**src/rtl/io_tx.sv**
```systemverilog
// io_tx: FIFO-buffered serial transmitter (start, WORD_W data bits LSB first, stop).
// Define IO_TX_PARITY_EN to insert an even-parity bit between the data bits and the stop bit.
module io_tx #(
  parameter int WORD_W       = 8,
  parameter int DEPTH        = 4,
  parameter int CLKS_PER_BIT = 16
) (
  input  logic                       clock,
  input  logic                       n_reset,
  input  logic                       wr,
  input  logic [WORD_W-1:0]          wdata,
  output logic                       txd,
  output logic                       busy,
  output logic [$clog2(DEPTH+1)-1:0] level,
  output logic                       full,
  output logic                       overflow
);
  localparam int LW = $clog2(DEPTH+1);
  localparam int PW = $clog2(DEPTH);
  localparam int TW = $clog2(CLKS_PER_BIT);
  localparam int BW = WORD_W > 1 ? $clog2(WORD_W) : 1;

`ifdef IO_TX_PARITY_EN
  typedef enum logic [2:0] {S_IDLE, S_START, S_DATA, S_PARITY, S_STOP} state_t;
`else
  typedef enum logic [2:0] {S_IDLE, S_START, S_DATA, S_STOP} state_t;
`endif

  state_t            r_state;
  logic [TW-1:0]     r_timer;
  logic [BW-1:0]     r_bit;
  logic [WORD_W-1:0] r_shift;
  logic              r_txd;
`ifdef IO_TX_PARITY_EN
  logic              r_par;
`endif
  logic [WORD_W-1:0] r_mem [DEPTH];
  logic [PW-1:0]     r_wptr;
  logic [PW-1:0]     r_rptr;
  logic [LW-1:0]     r_level;
  logic              r_ovf;

  logic              w_last;
  logic              w_pop;
  logic              w_push;
  logic [WORD_W-1:0] w_head;

  // Pop happens from IDLE, or on the last STOP cycle so the next frame follows with no idle gap;
  // a push into a full FIFO is still accepted when a pop frees a slot on the same edge.
  always_comb begin
    w_last = r_timer == TW'(CLKS_PER_BIT-1);
    w_pop  = (r_level != '0) && (r_state == S_IDLE || (r_state == S_STOP && w_last));
    w_push = wr && (!full || w_pop);
    w_head = r_mem[r_rptr];
  end

  // FIFO storage; contents need no reset since level qualifies every read.
  always_ff @(posedge clock)
    if (w_push) r_mem[r_wptr] <= wdata;

  // FIFO pointers, occupancy and sticky overflow flag.
  always_ff @(posedge clock or negedge n_reset)
    if (!n_reset) begin
      r_wptr  <= '0;
      r_rptr  <= '0;
      r_level <= '0;
      r_ovf   <= 1'b0;
    end else begin
      r_wptr  <= w_push ? r_wptr + PW'(1) : r_wptr;
      r_rptr  <= w_pop ? r_rptr + PW'(1) : r_rptr;
      r_level <= r_level + LW'(w_push) - LW'(w_pop);
      r_ovf   <= r_ovf | (wr & ~w_push);
    end

  // Frame sequencer: bit timer, bit index, shift register and registered line output.
  always_ff @(posedge clock or negedge n_reset)
    if (!n_reset) begin
      r_state <= S_IDLE;
      r_timer <= '0;
      r_bit   <= '0;
      r_shift <= '0;
      r_txd   <= 1'b1;
`ifdef IO_TX_PARITY_EN
      r_par   <= 1'b0;
`endif
    end else begin
      r_timer <= (r_state == S_IDLE || w_last) ? '0 : r_timer + TW'(1);
      if (w_pop) begin
        r_state <= S_START;
        r_shift <= w_head;
        r_txd   <= 1'b0;
`ifdef IO_TX_PARITY_EN
        r_par   <= ^w_head;
`endif
      end else begin
        case (r_state)
          S_START:
            if (w_last) begin
              r_state <= S_DATA;
              r_bit   <= '0;
              r_txd   <= r_shift[0];
            end
          S_DATA:
            if (w_last) begin
              if (r_bit == BW'(WORD_W-1)) begin
`ifdef IO_TX_PARITY_EN
                r_state <= S_PARITY;
                r_txd   <= r_par;
`else
                r_state <= S_STOP;
                r_txd   <= 1'b1;
`endif
              end else begin
                r_bit   <= r_bit + BW'(1);
                r_shift <= r_shift >> 1;
                r_txd   <= r_shift[1];
              end
            end
`ifdef IO_TX_PARITY_EN
          S_PARITY:
            if (w_last) begin
              r_state <= S_STOP;
              r_txd   <= 1'b1;
            end
`endif
          S_STOP:
            if (w_last) r_state <= S_IDLE;
          default: begin
            r_state <= S_IDLE;
            r_txd   <= 1'b1;
          end
        endcase
      end
    end

  assign txd      = r_txd;
  assign busy     = r_state != S_IDLE;
  assign level    = r_level;
  assign full     = r_level == LW'(DEPTH);
  assign overflow = r_ovf;
endmodule

```
**config.mk**
```make
export PLATFORM = asap7
export DESIGN_NAME = io_tx
export DESIGN_NICKNAME = d
export VERILOG_FILES = /design/src/rtl/io_tx.sv
export SDC_FILE = /design/constraint.sdc
export NUM_CORES = 1
export LEC_CHECK = 0
export ABC_CLOCK_PERIOD_IN_PS = 240
export BUFFER_PORTS_ARGS = -buffer_cell BUFx2_ASAP7_75t_R
export CAP_MARGIN = 25
export CORE_MARGIN = 2.5
export CORE_UTILIZATION = 55
export CORNER = BC
export DETAILED_ROUTE_END_ITERATION = 7
export PLACE_DENSITY = 0.8
export REMOVE_ABC_BUFFERS = 1
export SETUP_SLACK_MARGIN = 10.0
export SYNTH_ARGS = -nofsm -noshare
export SYNTH_HDL_FRONTEND = slang
export SYNTH_SLANG_ARGS = --single-unit
```
**constraint.sdc**
```tcl
# times in ps, capacitances in fF
create_clock -name clock -period 240 [get_ports clock]
set_input_delay 36 -clock clock [delete_from_list [all_inputs] [get_ports clock]]
set_output_delay 36 -clock clock [all_outputs]
set_load 1 [all_outputs]
```
==> results of run 1 <==
## per-layer routing
layer  global-route usage, %  vias up  share of wire, %
M5                      2.17        0               3.6
M6                         0        0                 0
M7                         0        -                 0
M2                      11.2     1686                38
M3                      10.7      167                50
M4                      1.24       23               7.8
M1                         -     1193                 -
## where the power goes
group / internal (W) / switching, W
Combinational: 0.000242 / 0.000246
Clock: 0.000117 / 0.000134
Sequential: 0.000525 / 0.0000859
## state kept, by name (all words and copies together), names as in the netlist
register / flops
overflow: 1
r_shift: 8
r_state: 2
r_rptr: 2
r_timer: 4
r_mem: 32
r_bit: 3
level: 3
r_wptr: 2
txd: 1
## stage by stage
stage	cell area (sq um)	hold WS [ps]	std cells	TNS (ps)	power, W
finish	49.8	7.00	438	0	0.00135
global route	49.8	4.66	438	0	0.00139
CTS	49.7	1.91	437	0	0.00135
detailed placement	48.3	35.4	421	0	0.00111
global placement	48.3	35.1	421	0	0.00110
floorplan	43.9	10.2	326	-2744	0.00102
## worst max-delay path, cell delays in order, from the launching register on
cell and delay (ps):
DFFASRHQNx1 52, OR4x1 40, AOI211x1 16, BUFx3 36, OA211x2 38, XNOR2x2 24
## logic make-up after synthesis
| family | after synthesis |
|---|---|
| simple gates | 77 |
| compound gates | 105 |
| buf+inv | 74 |
| other cells | 1 |
| xor+xnor | 8 |
| fa+ha+maj | 1 |
| flops | 58 |
## placed cells by master, fill, tap and decap left out, drive strengths merged
cell / Yosys / final
FA: 1 / 1
AND3: 10 / 10
NOR3: 3 / 3
XOR2: 2 / 2
OR2: 1 / 1
AO211: 1 / 1
OA211: 36 / 36
AOI21: 9 / 9
BUF: 23 / 46
OAI22: 7 / 7
AOI221: 1 / 1
AOI22: 2 / 2
AO221: 8 / 8
AOI211: 3 / 3
OAI21: 6 / 6
OR4: 2 / 2
OA33: 1 / 1
OA21: 8 / 8
AO33: 7 / 7
NOR2: 5 / 5
OA22: 1 / 1
OR5: 2 / 2
INV: 51 / 53
DFFASRHQN: 26 / 26
AND4: 2 / 2
XNOR2: 6 / 6
OR3: 7 / 7
NAND2: 32 / 32
AO21: 15 / 15
DFFHQN: 32 / 32
TIEHI: 1 / 26
AND2: 13 / 13
## worst paths after layout
kind | from | end | slack (ps) | depth (start not counted)
max | r_timer[2] | r_wptr[1] | 16 | 5
min | wdata[1] | r_mem[3][1] | 7 | 3
max reg2reg | r_timer[2] | r_wptr[1] | 16 | 5
min reg2reg | r_mem[3][1] | r_mem[3][1] | 36 | 1
max in group asynchronous | n_reset | txd | 185 | 2
min in group asynchronous | n_reset | r_timer[1] | 11 | 2
## cell type report
cell class                      instances  share of cell area (%)
Tie cell                               26                    2.28
Inverter                               51                    4.48
Sequential cell                        58                    38.5
Clock inverter                          2                   0.293
Clock buffer                           14                    2.61
Tap cell                               64                    3.75
Multi-Input combinational cell        191                    43.0
Timing Repair Buffer                   32                    5.10
## repair_timing
action                                 in CTS  in global routing
hold buffers                                0                  1
setup buffers                               0                  0
endpoints found under the hold margin       0                  3
==> flow_metrics.env, run 1 <==
export IMPL_clk_transition_reported_paths_ps=23
export IMPL_fin_crit_ps=224
export IMPL_yosys_area_top_type_share_pct=21.9
export IMPL_synth_compound_area_share_pct=28.5
export IMPL_synthToLayoutAreaGrowth_pct=10.8
export IMPL_synth_most_common_cell="INVx1"
export IMPL_worst_slew_margin_rel_pct=72.1
export IMPL_dieHeight_um=14.0
export IMPL_register_area_sq_um=19.2
export IMPL_synth_cell_types=35
export IMPL_post_place_ws_ps=21.1
export IMPL_avgSynthCellArea_sq_um=0.139
export IMPL_cp_arrival_ps=255
export IMPL_dr_first_iter_drc_count=110
export IMPL_finalWirelength_um=835
export IMPL_fin_crit_sh_pct=93.4
export IMPL_drv_slew=0
export IMPL_async_reset_ff_share_pct=44.8
export IMPL_layout_drive_gt1_share_pct=33.2
export IMPL_synth_top_cell_by_area="DFFASRHQNx1"
export IMPL_h_tree_depth=3
export IMPL_cts_buffers=9
export IMPL_power_leakage_nw=28.1
export IMPL_clkLatencyLatePin_ps=45
export IMPL_wl_m2_um=321
export IMPL_startpoint_type="flop"
export IMPL_clock_skew_ps=3.93
export IMPL_synth_comb_area_leader="compound AO/OA/AOI/OAI gates"
export IMPL_synthSimpleGateAreaFrac_pct=15.7
export IMPL_powerDensity_mw_per_mm2=27100
export IMPL_setup_viol_count_final=0
export IMPL_required_ps=271
export IMPL_yosys_area_share_adder_pct=0.454
export IMPL_cts_buffer_depth=2
export IMPL_yosysSeqAreaShare_pct=42.7
export IMPL_ys_ff_latch=58
export IMPL_maxCapViolations=0
export IMPL_ys_warn_count=1
export IMPL_netlist_area_sq_um=45.0
export IMPL_coreArea_sq_um=77.4
export IMPL_ant_nets=0
export IMPL_dr_pass1_iters=4
export IMPL_fin_ws_ps=15.8
export IMPL_status="complete, no violations"
export IMPL_utilization_pct=64.3
export IMPL_cts_root_buf="BUFx2"
export IMPL_synthTopCellsByArea="DFFASRHQNx1 (22%), DFFHQNx1 (21%), OA211x2 (9.3%), NAND2x1 (6.2%), INVx1 (5.0%)"
export IMPL_overflow=0
export IMPL_portBuffers=17
export IMPL_cp_end_kind="flop"
export IMPL_cts_resized=0
export IMPL_hold_path_class="input port to flop"
export IMPL_timing_fmax_ghz=4.46
export IMPL_detail_route_wl_per_cell_um=1.91
export IMPL_m4_length_um=65
export IMPL_diodes=0
export IMPL_drc=0
export IMPL_worstMarginPinSlew_ps=89.3
export IMPL_gp_congestion=0.560
export IMPL_clock_sinks=58
export IMPL_grt_start_max_net_pins=34
export IMPL_dpl_hpwl_um=610
export IMPL_grt_pass1_vias=2842
export IMPL_fill_cells=443
export IMPL_die_w_um=14.0
export IMPL_vias=3069
export IMPL_synth_ff_type="DFFHQNx1"
export IMPL_multi_input_area_sq_um=21.4
export IMPL_grt_total_usage_pct=5.22
export IMPL_cts_tree="done"
export IMPL_wl_m3_um=418
export IMPL_viasPerCell=7.01
export IMPL_ioPinCount=18
export IMPL_initial_core_util_pct=58.0
export IMPL_peakVddDrop_uv=5230
export IMPL_critPathMaxFanout=32
export IMPL_rsz0062_at_grt="no"
export IMPL_grt_pass1_wl_um=1350
export IMPL_hold_violations=0
export IMPL_critPathKind="flop to flop"
export IMPL_synth_xor_area_share_pct=2.85
export IMPL_netlist_top_cells_count="INVx1 (51), OA211x2 (36), DFFHQNx1 (32), NAND2x1 (32), DFFASRHQNx1 (26)"
export IMPL_final_nets=381
export IMPL_die_area_sq_um=197
export IMPL_rows=32
export IMPL_synth_cells=324
Power figures use the tool's default switching activity.
==> inputs of run 2 (changes only) <==
Settings changed: ABC_CLOCK_PERIOD_IN_PS 240 to 260, CORE_UTILIZATION 55 to 65, PLACE_DENSITY 0.8 to 0.88.
Clock period 240 ps to 260 ps, I/O delays scaled along.
==> run 2 against run 1 <==
Against the previous run:
- the flow now finishes with violations (negative hold slack)
- critical path depth increased by 2
- wire length decreased by 6.5%
- combinational power decreased by 11%
- non-clock buffer count decreased by 7
- core utilization increased by 9.4 points
- clock skew increased by 1.1 ps
- global-route usage increased by 0.23 points
- first-iteration DRC count increased by 13%
- via count increased by 1.9%
- design area decreased by 0.91%
- flip-flop and latch count unchanged
- clock-buffer cell count decreased by 2
- largest cell class unchanged
==> flow_metrics.env, run 2 (synthesis results as in run 1) <==
export IMPL_startpoint_type="flop"
export IMPL_initial_core_util_pct=67.2
export IMPL_vias=3128
export IMPL_diodes=0
export IMPL_clkLatencyLatePin_ps=46
export IMPL_dr_pass1_iters=4
export IMPL_cts_tree="done"
export IMPL_utilization_pct=73.7
export IMPL_viasPerCell=7.33
export IMPL_overflow=0
export IMPL_dieHeight_um=13.3
export IMPL_final_nets=374
export IMPL_power_leakage_nw=27.5
export IMPL_maxCapViolations=0
export IMPL_regMostFlops="r_mem"
export IMPL_worst_slew_margin_rel_pct=70.4
export IMPL_grt_pass1_vias=2831
export IMPL_p_sw_w=0.000431
export IMPL_cts_root_buf="BUFx2"
export IMPL_die_w_um=13.3
export IMPL_clk_transition_reported_paths_ps=25
export IMPL_switching_share_pct=33.9
export IMPL_die_area_sq_um=177
export IMPL_placed_area_sq_um=47.6
export IMPL_cts_buffers=9
export IMPL_comb_power_share_pct=34.2
export IMPL_status="complete, but fails checks"
export IMPL_grt_start_max_net_pins=34
export IMPL_largestRegisters="r_mem: 32 flops, r_shift: 8 flops, r_timer: 4 flops"
export IMPL_power_internal_w=0.000842
export IMPL_gp_congestion=0.560
export IMPL_required_ps=293
export IMPL_cp_arrival_ps=274
export IMPL_setup_tns_final_ps=0
export IMPL_finalInstanceArea_sq_um=49.3
export IMPL_p_clk_share_pct=21.1
export IMPL_fin_crit_ps=241
export IMPL_reg2regPathDepth=7
export IMPL_cts_hold_buf=0
export IMPL_peakVddDrop_uv=5400
export IMPL_largest_register_ffs=32
export IMPL_portBuffers=17
export IMPL_synthToLayoutAreaGrowth_pct=9.76
export IMPL_rows=30
export IMPL_violations="negative hold slack"
export IMPL_worstMarginPinSlew_ps=94.6
export IMPL_seq_power_share_pct=44.7
export IMPL_detail_route_wl_per_cell_um=1.83
export IMPL_cts_buffer_depth=2
export IMPL_h_tree_depth=3
export IMPL_layout_drive_gt1_share_pct=31.6
export IMPL_grt_total_usage_pct=5.45
export IMPL_hold_path_class="input port to async pin"
export IMPL_coreArea_sq_um=66.9
export IMPL_cts_resized=0
export IMPL_layout_common_cells="INVx1 (52), OA211x2 (36), NAND2x1 (32), DFFHQNx1 (32)"
export IMPL_setup_viol_count_final=0
export IMPL_timing_fmax_ghz=4.16
export IMPL_regToRegSetupSlack_ps=19
export IMPL_cp_end_kind="flop"
export IMPL_grt_pass1_wl_um=1290
export IMPL_final_common_cell="INVx1"
export IMPL_critPathKind="flop to flop"
export IMPL_rsz0062_at_grt="no"
export IMPL_hold_ws_ps=-0.213
export IMPL_critPathMaxFanout=7
export IMPL_dpl_hpwl_um=571
export IMPL_fin_crit_sh_pct=92.6
export IMPL_post_cts_setup_buffer_count=0
export IMPL_ant_nets=0
export IMPL_drv_slew=0
export IMPL_hold_violations=1
export IMPL_finalWirelength_um=781
export IMPL_clock_sinks=58
export IMPL_powerDensity_mw_per_mm2=25800
export IMPL_drc=0
export IMPL_clock_skew_ps=5.05
export IMPL_ioPinCount=18
export IMPL_dr_first_iter_drc_count=124
export IMPL_fill_cells=338
[run 2: changes by cell type in the layout (fill, tap and decap cells not counted), sizes merged]
cell  previous run  this run
INV             53        55
BUF             46        37
[run 2: per-stage QoR]
step	hold slack (ps)	power [W]	setup slack, ps	std cells
final	-0.213	0.00127	19.3	427
after global routing	1.54	0.00131	12.5	427
after CTS	2.62	0.00127	20.7	427
after detailed placement	35.6	0.00102	22.6	411
after global placement	35.3	0.00101	23.9	411
after floorplan	13.2	0.000939	-90.9	326
[run 2: final timing paths]
kind                              from     endpoint
max in group asynchronous      n_reset          txd
max reg2reg                 r_state[0]     level[2]
min in group clock            wdata[1]  r_mem[3][1]
min reg2reg                r_mem[3][1]  r_mem[3][1]
min                            n_reset   r_timer[2]
max                         r_state[0]     level[2]
[run 2: routing by layer]
| metal | up-vias | routed length, um | global-route usage (%) |
|---|---|---|---|
| M3 | 208 | 411 | 11.6 |
| M4 | 24 | 77 | 1.86 |
| M6 | 0 | 0 | 0 |
| M2 | 1717 | 276 | 11.4 |
| M5 | 0 | 15 | 1.42 |
| M7 | - | 0 | 0 |
| M1 | 1179 | - | - |
[run 2: critical path, stage by stage, from the launching register on]
cell         delay [ps]
DFFASRHQNx1          63
XOR2x2               37
AO221x1              27
AND2x2               22
OAI21x1               9
FAx1                 20
XNOR2x2              29
XNOR2x2              20
[run 2: power by group through the flow]
stage / Clock [W] / Combinational, W / Sequential [W]
2_1_floorplan: 0 / 0.000368 / 0.000572
3_3_place_gp: 0 / 0.000428 / 0.000580
3_5_place_dp: 0 / 0.000434 / 0.000582
4_1_cts: 0.000269 / 0.000435 / 0.000569
5_1_grt: 0.000282 / 0.000455 / 0.000575
6_report: 0.000269 / 0.000436 / 0.000569
[run 2: area by class of cell]
cell class / instances / area [sq um] / share of cell area [%]
Timing Repair Buffer: 25 / 1.94 / 3.93
Tap cell: 60 / 1.75 / 3.55
Sequential cell: 58 / 19.2 / 38.9
Tie cell: 26 / 1.14 / 2.30
Clock inverter: 4 / 0.262 / 0.532
Inverter: 51 / 2.23 / 4.52
Clock buffer: 12 / 1.44 / 2.93
Multi-Input combinational cell: 191 / 21.4 / 43.4
==> inputs of run 3 (changes only) <==
Settings changed: CELL_PAD_IN_SITES_DETAIL_PLACEMENT set to 1, CELL_PAD_IN_SITES_GLOBAL_PLACEMENT set to 1, CORE_UTILIZATION 65 to 53.
==> run 3 against run 2 <==
Against the previous run:
- the flow now finishes without violations
- combinational power grew 6.9%
- critical path depth shrank 3
- first-iteration DRC count shrank 34%
- worst setup slack gained 10 ps
- non-clock buffer count grew 3
- design area grew 0.71%
- critical path type is now flop to output port
==> flow_metrics.env, run 3 (synthesis results as in run 1) <==
export IMPL_status="complete, no violations"
export IMPL_reg2reg_from="r_timer[0]"
export IMPL_fill_cells=596
export IMPL_worst_slew_margin_rel_pct=71.2
export IMPL_vias=3061
export IMPL_post_place_ws_ps=38.5
export IMPL_cp_top_family="buffers and inverters"
export IMPL_cts_root_buf="BUFx2"
export IMPL_cpMostUsedCell="INVx1"
export IMPL_finalInstanceArea_sq_um=49.7
export IMPL_powerDensity_mw_per_mm2=25700
export IMPL_final_nets=377
export IMPL_grt_start_max_net_pins=34
export IMPL_die_area_sq_um=202
export IMPL_regMostFlops="r_mem"
export IMPL_cp_end_kind="output port"
export IMPL_register_area_sq_um=19.2
export IMPL_die_w_um=14.2
export IMPL_cpMaxStageDelayCell="DFFASRHQNx1"
export IMPL_worstMarginPinSlew_ps=92.2
export IMPL_power_leakage_nw=27.8
export IMPL_initial_core_util_pct=55.3
export IMPL_dieHeight_um=14.2
export IMPL_clkLatencyLatePin_ps=46
export IMPL_peakVddDrop_uv=5730
export IMPL_utilization_pct=61.1
export IMPL_maxCapViolations=0
export IMPL_layout_drive_gt1_share_pct=32.2
export IMPL_startpoint_type="flop"
export IMPL_dr_pass1_iters=4
export IMPL_critPathMaxFanout=12
export IMPL_rsz0062_at_grt="no"
export IMPL_cts_buffers=9
export IMPL_multi_input_area_sq_um=21.4
export IMPL_clk_transition_reported_paths_ps=23
export IMPL_ioPinCount=18
export IMPL_cts_resized=0
export IMPL_timing_fmax_ghz=4.33
export IMPL_required_ps=221
export IMPL_setup_viol_count_final=0
export IMPL_clock_sinks=58
export IMPL_dpl_hpwl_um=680
export IMPL_drv_slew=0
export IMPL_clock_skew_ps=4.72
export IMPL_rows=33
export IMPL_cts_tree="done"
export IMPL_detail_route_wl_per_cell_um=2.11
export IMPL_hold_path_class="input port to async pin"
export IMPL_grt_pass1_wl_um=1470
export IMPL_setup_tns_final_ps=0
export IMPL_viasPerCell=7.02
export IMPL_largest_register_ffs=32
export IMPL_finalWirelength_um=918
export IMPL_fin_crit_ps=231
export IMPL_dr_first_iter_drc_count=82
export IMPL_cp_arrival_ps=192
export IMPL_final_common_cell="INVx1"
export IMPL_ant_nets=0
export IMPL_cts_buffer_depth=2
export IMPL_grt_pass1_vias=2912
export IMPL_cp_startpoint="level[2]"
export IMPL_cts_hold_buf=0
export IMPL_h_tree_depth=3
export IMPL_grt_total_usage_pct=5.73
export IMPL_coreArea_sq_um=81.3
export IMPL_worstPathCellList="INVx1 -> NAND2x1 -> INVx1 -> BUFx2"
export IMPL_gp_congestion=0.529
export IMPL_drc=0
export IMPL_crit_buf_inv=3
export IMPL_synthToLayoutAreaGrowth_pct=10.5
export IMPL_layout_common_cells="INVx1 (52), OA211x2 (36), NAND2x1 (32), DFFHQNx1 (32)"
export IMPL_hold_violations=0
export IMPL_critPathKind="flop to output port"
export IMPL_fin_ws_ps=29.3
export IMPL_overflow=0
export IMPL_portBuffers=17
export IMPL_fin_crit_sh_pct=88.7
export IMPL_placed_area_sq_um=48.0
export IMPL_largestRegisters="r_mem: 32 flops, r_shift: 8 flops, r_timer: 4 flops"
export IMPL_diodes=0
export IMPL_critical_path_max_stage_delay_ps=53
## run 3: cell types whose count changed in the layout (fill, tap and decap cells not counted)
cell,delta
INVx3,-1
INVx5,+1
BUFx12,-1
BUFx3,+3
BUFx4f,+1
## run 3: area by class of cell
| class | count | area share [%] |
|---|---|---|
| clock inverters | 4 | 0.587 |
| multi-input cells | 191 | 43.0 |
| well taps | 66 | 3.87 |
| clock buffers | 12 | 2.67 |
| inverters | 51 | 4.49 |
| tie cells | 26 | 2.29 |
| repair buffers | 28 | 4.43 |
| flip-flops and latches | 58 | 38.6 |
## run 3: what timing repair did
action,CTS,global route
hold endpoints to repair,0,0
setup endpoints to repair,1,0
setup buffers,1,0
## run 3: worst paths after layout
kind,end,slack (ps),depth (start not counted)
max reg2reg,r_wptr[1],35,5
max,full,29,4
min,r_bit[1],2,1
min in group clock,r_mem[3][4],10,3
max in group asynchronous,txd,211,1
min reg2reg,r_mem[3][1],36,1
## run 3: routing by layer
metal / vias to the layer above / wire [um] / part of all wire [%] / GRT usage (%)
M6: 0 / 0 / 0 / 0
M5: 0 / 19 / 2.1 / 1.36
M3: 131 / 501 / 55 / 12.8
M1: 1185 / - / - / -
M4: 20 / 67 / 7.3 / 2.07
M2: 1725 / 329 / 36 / 11.3
M7: - / 0 / 0 / 0
## run 3: power breakdown
part / leakage (nW) / switching, W / total [W] / internal (W)
combinational: 18.8 / 0.000242 / 0.000466 / 0.000224
sequential: 7.78 / 0.0000713 / 0.000555 / 0.000484
clock: 1.22 / 0.000134 / 0.000257 / 0.000123
total: 27.8 / 0.000447 / 0.00128 / 0.000831
## run 3: per-stage QoR
step	hold WS (ps)	total power, W	instances
final	1.98	0.00128	436
after global routing	1.84	0.00132	436
after CTS	2.53	0.00128	436
after detailed placement	35.8	0.00103	419
after global placement	35.5	0.00101	419
after floorplan	13.2	0.000939	326
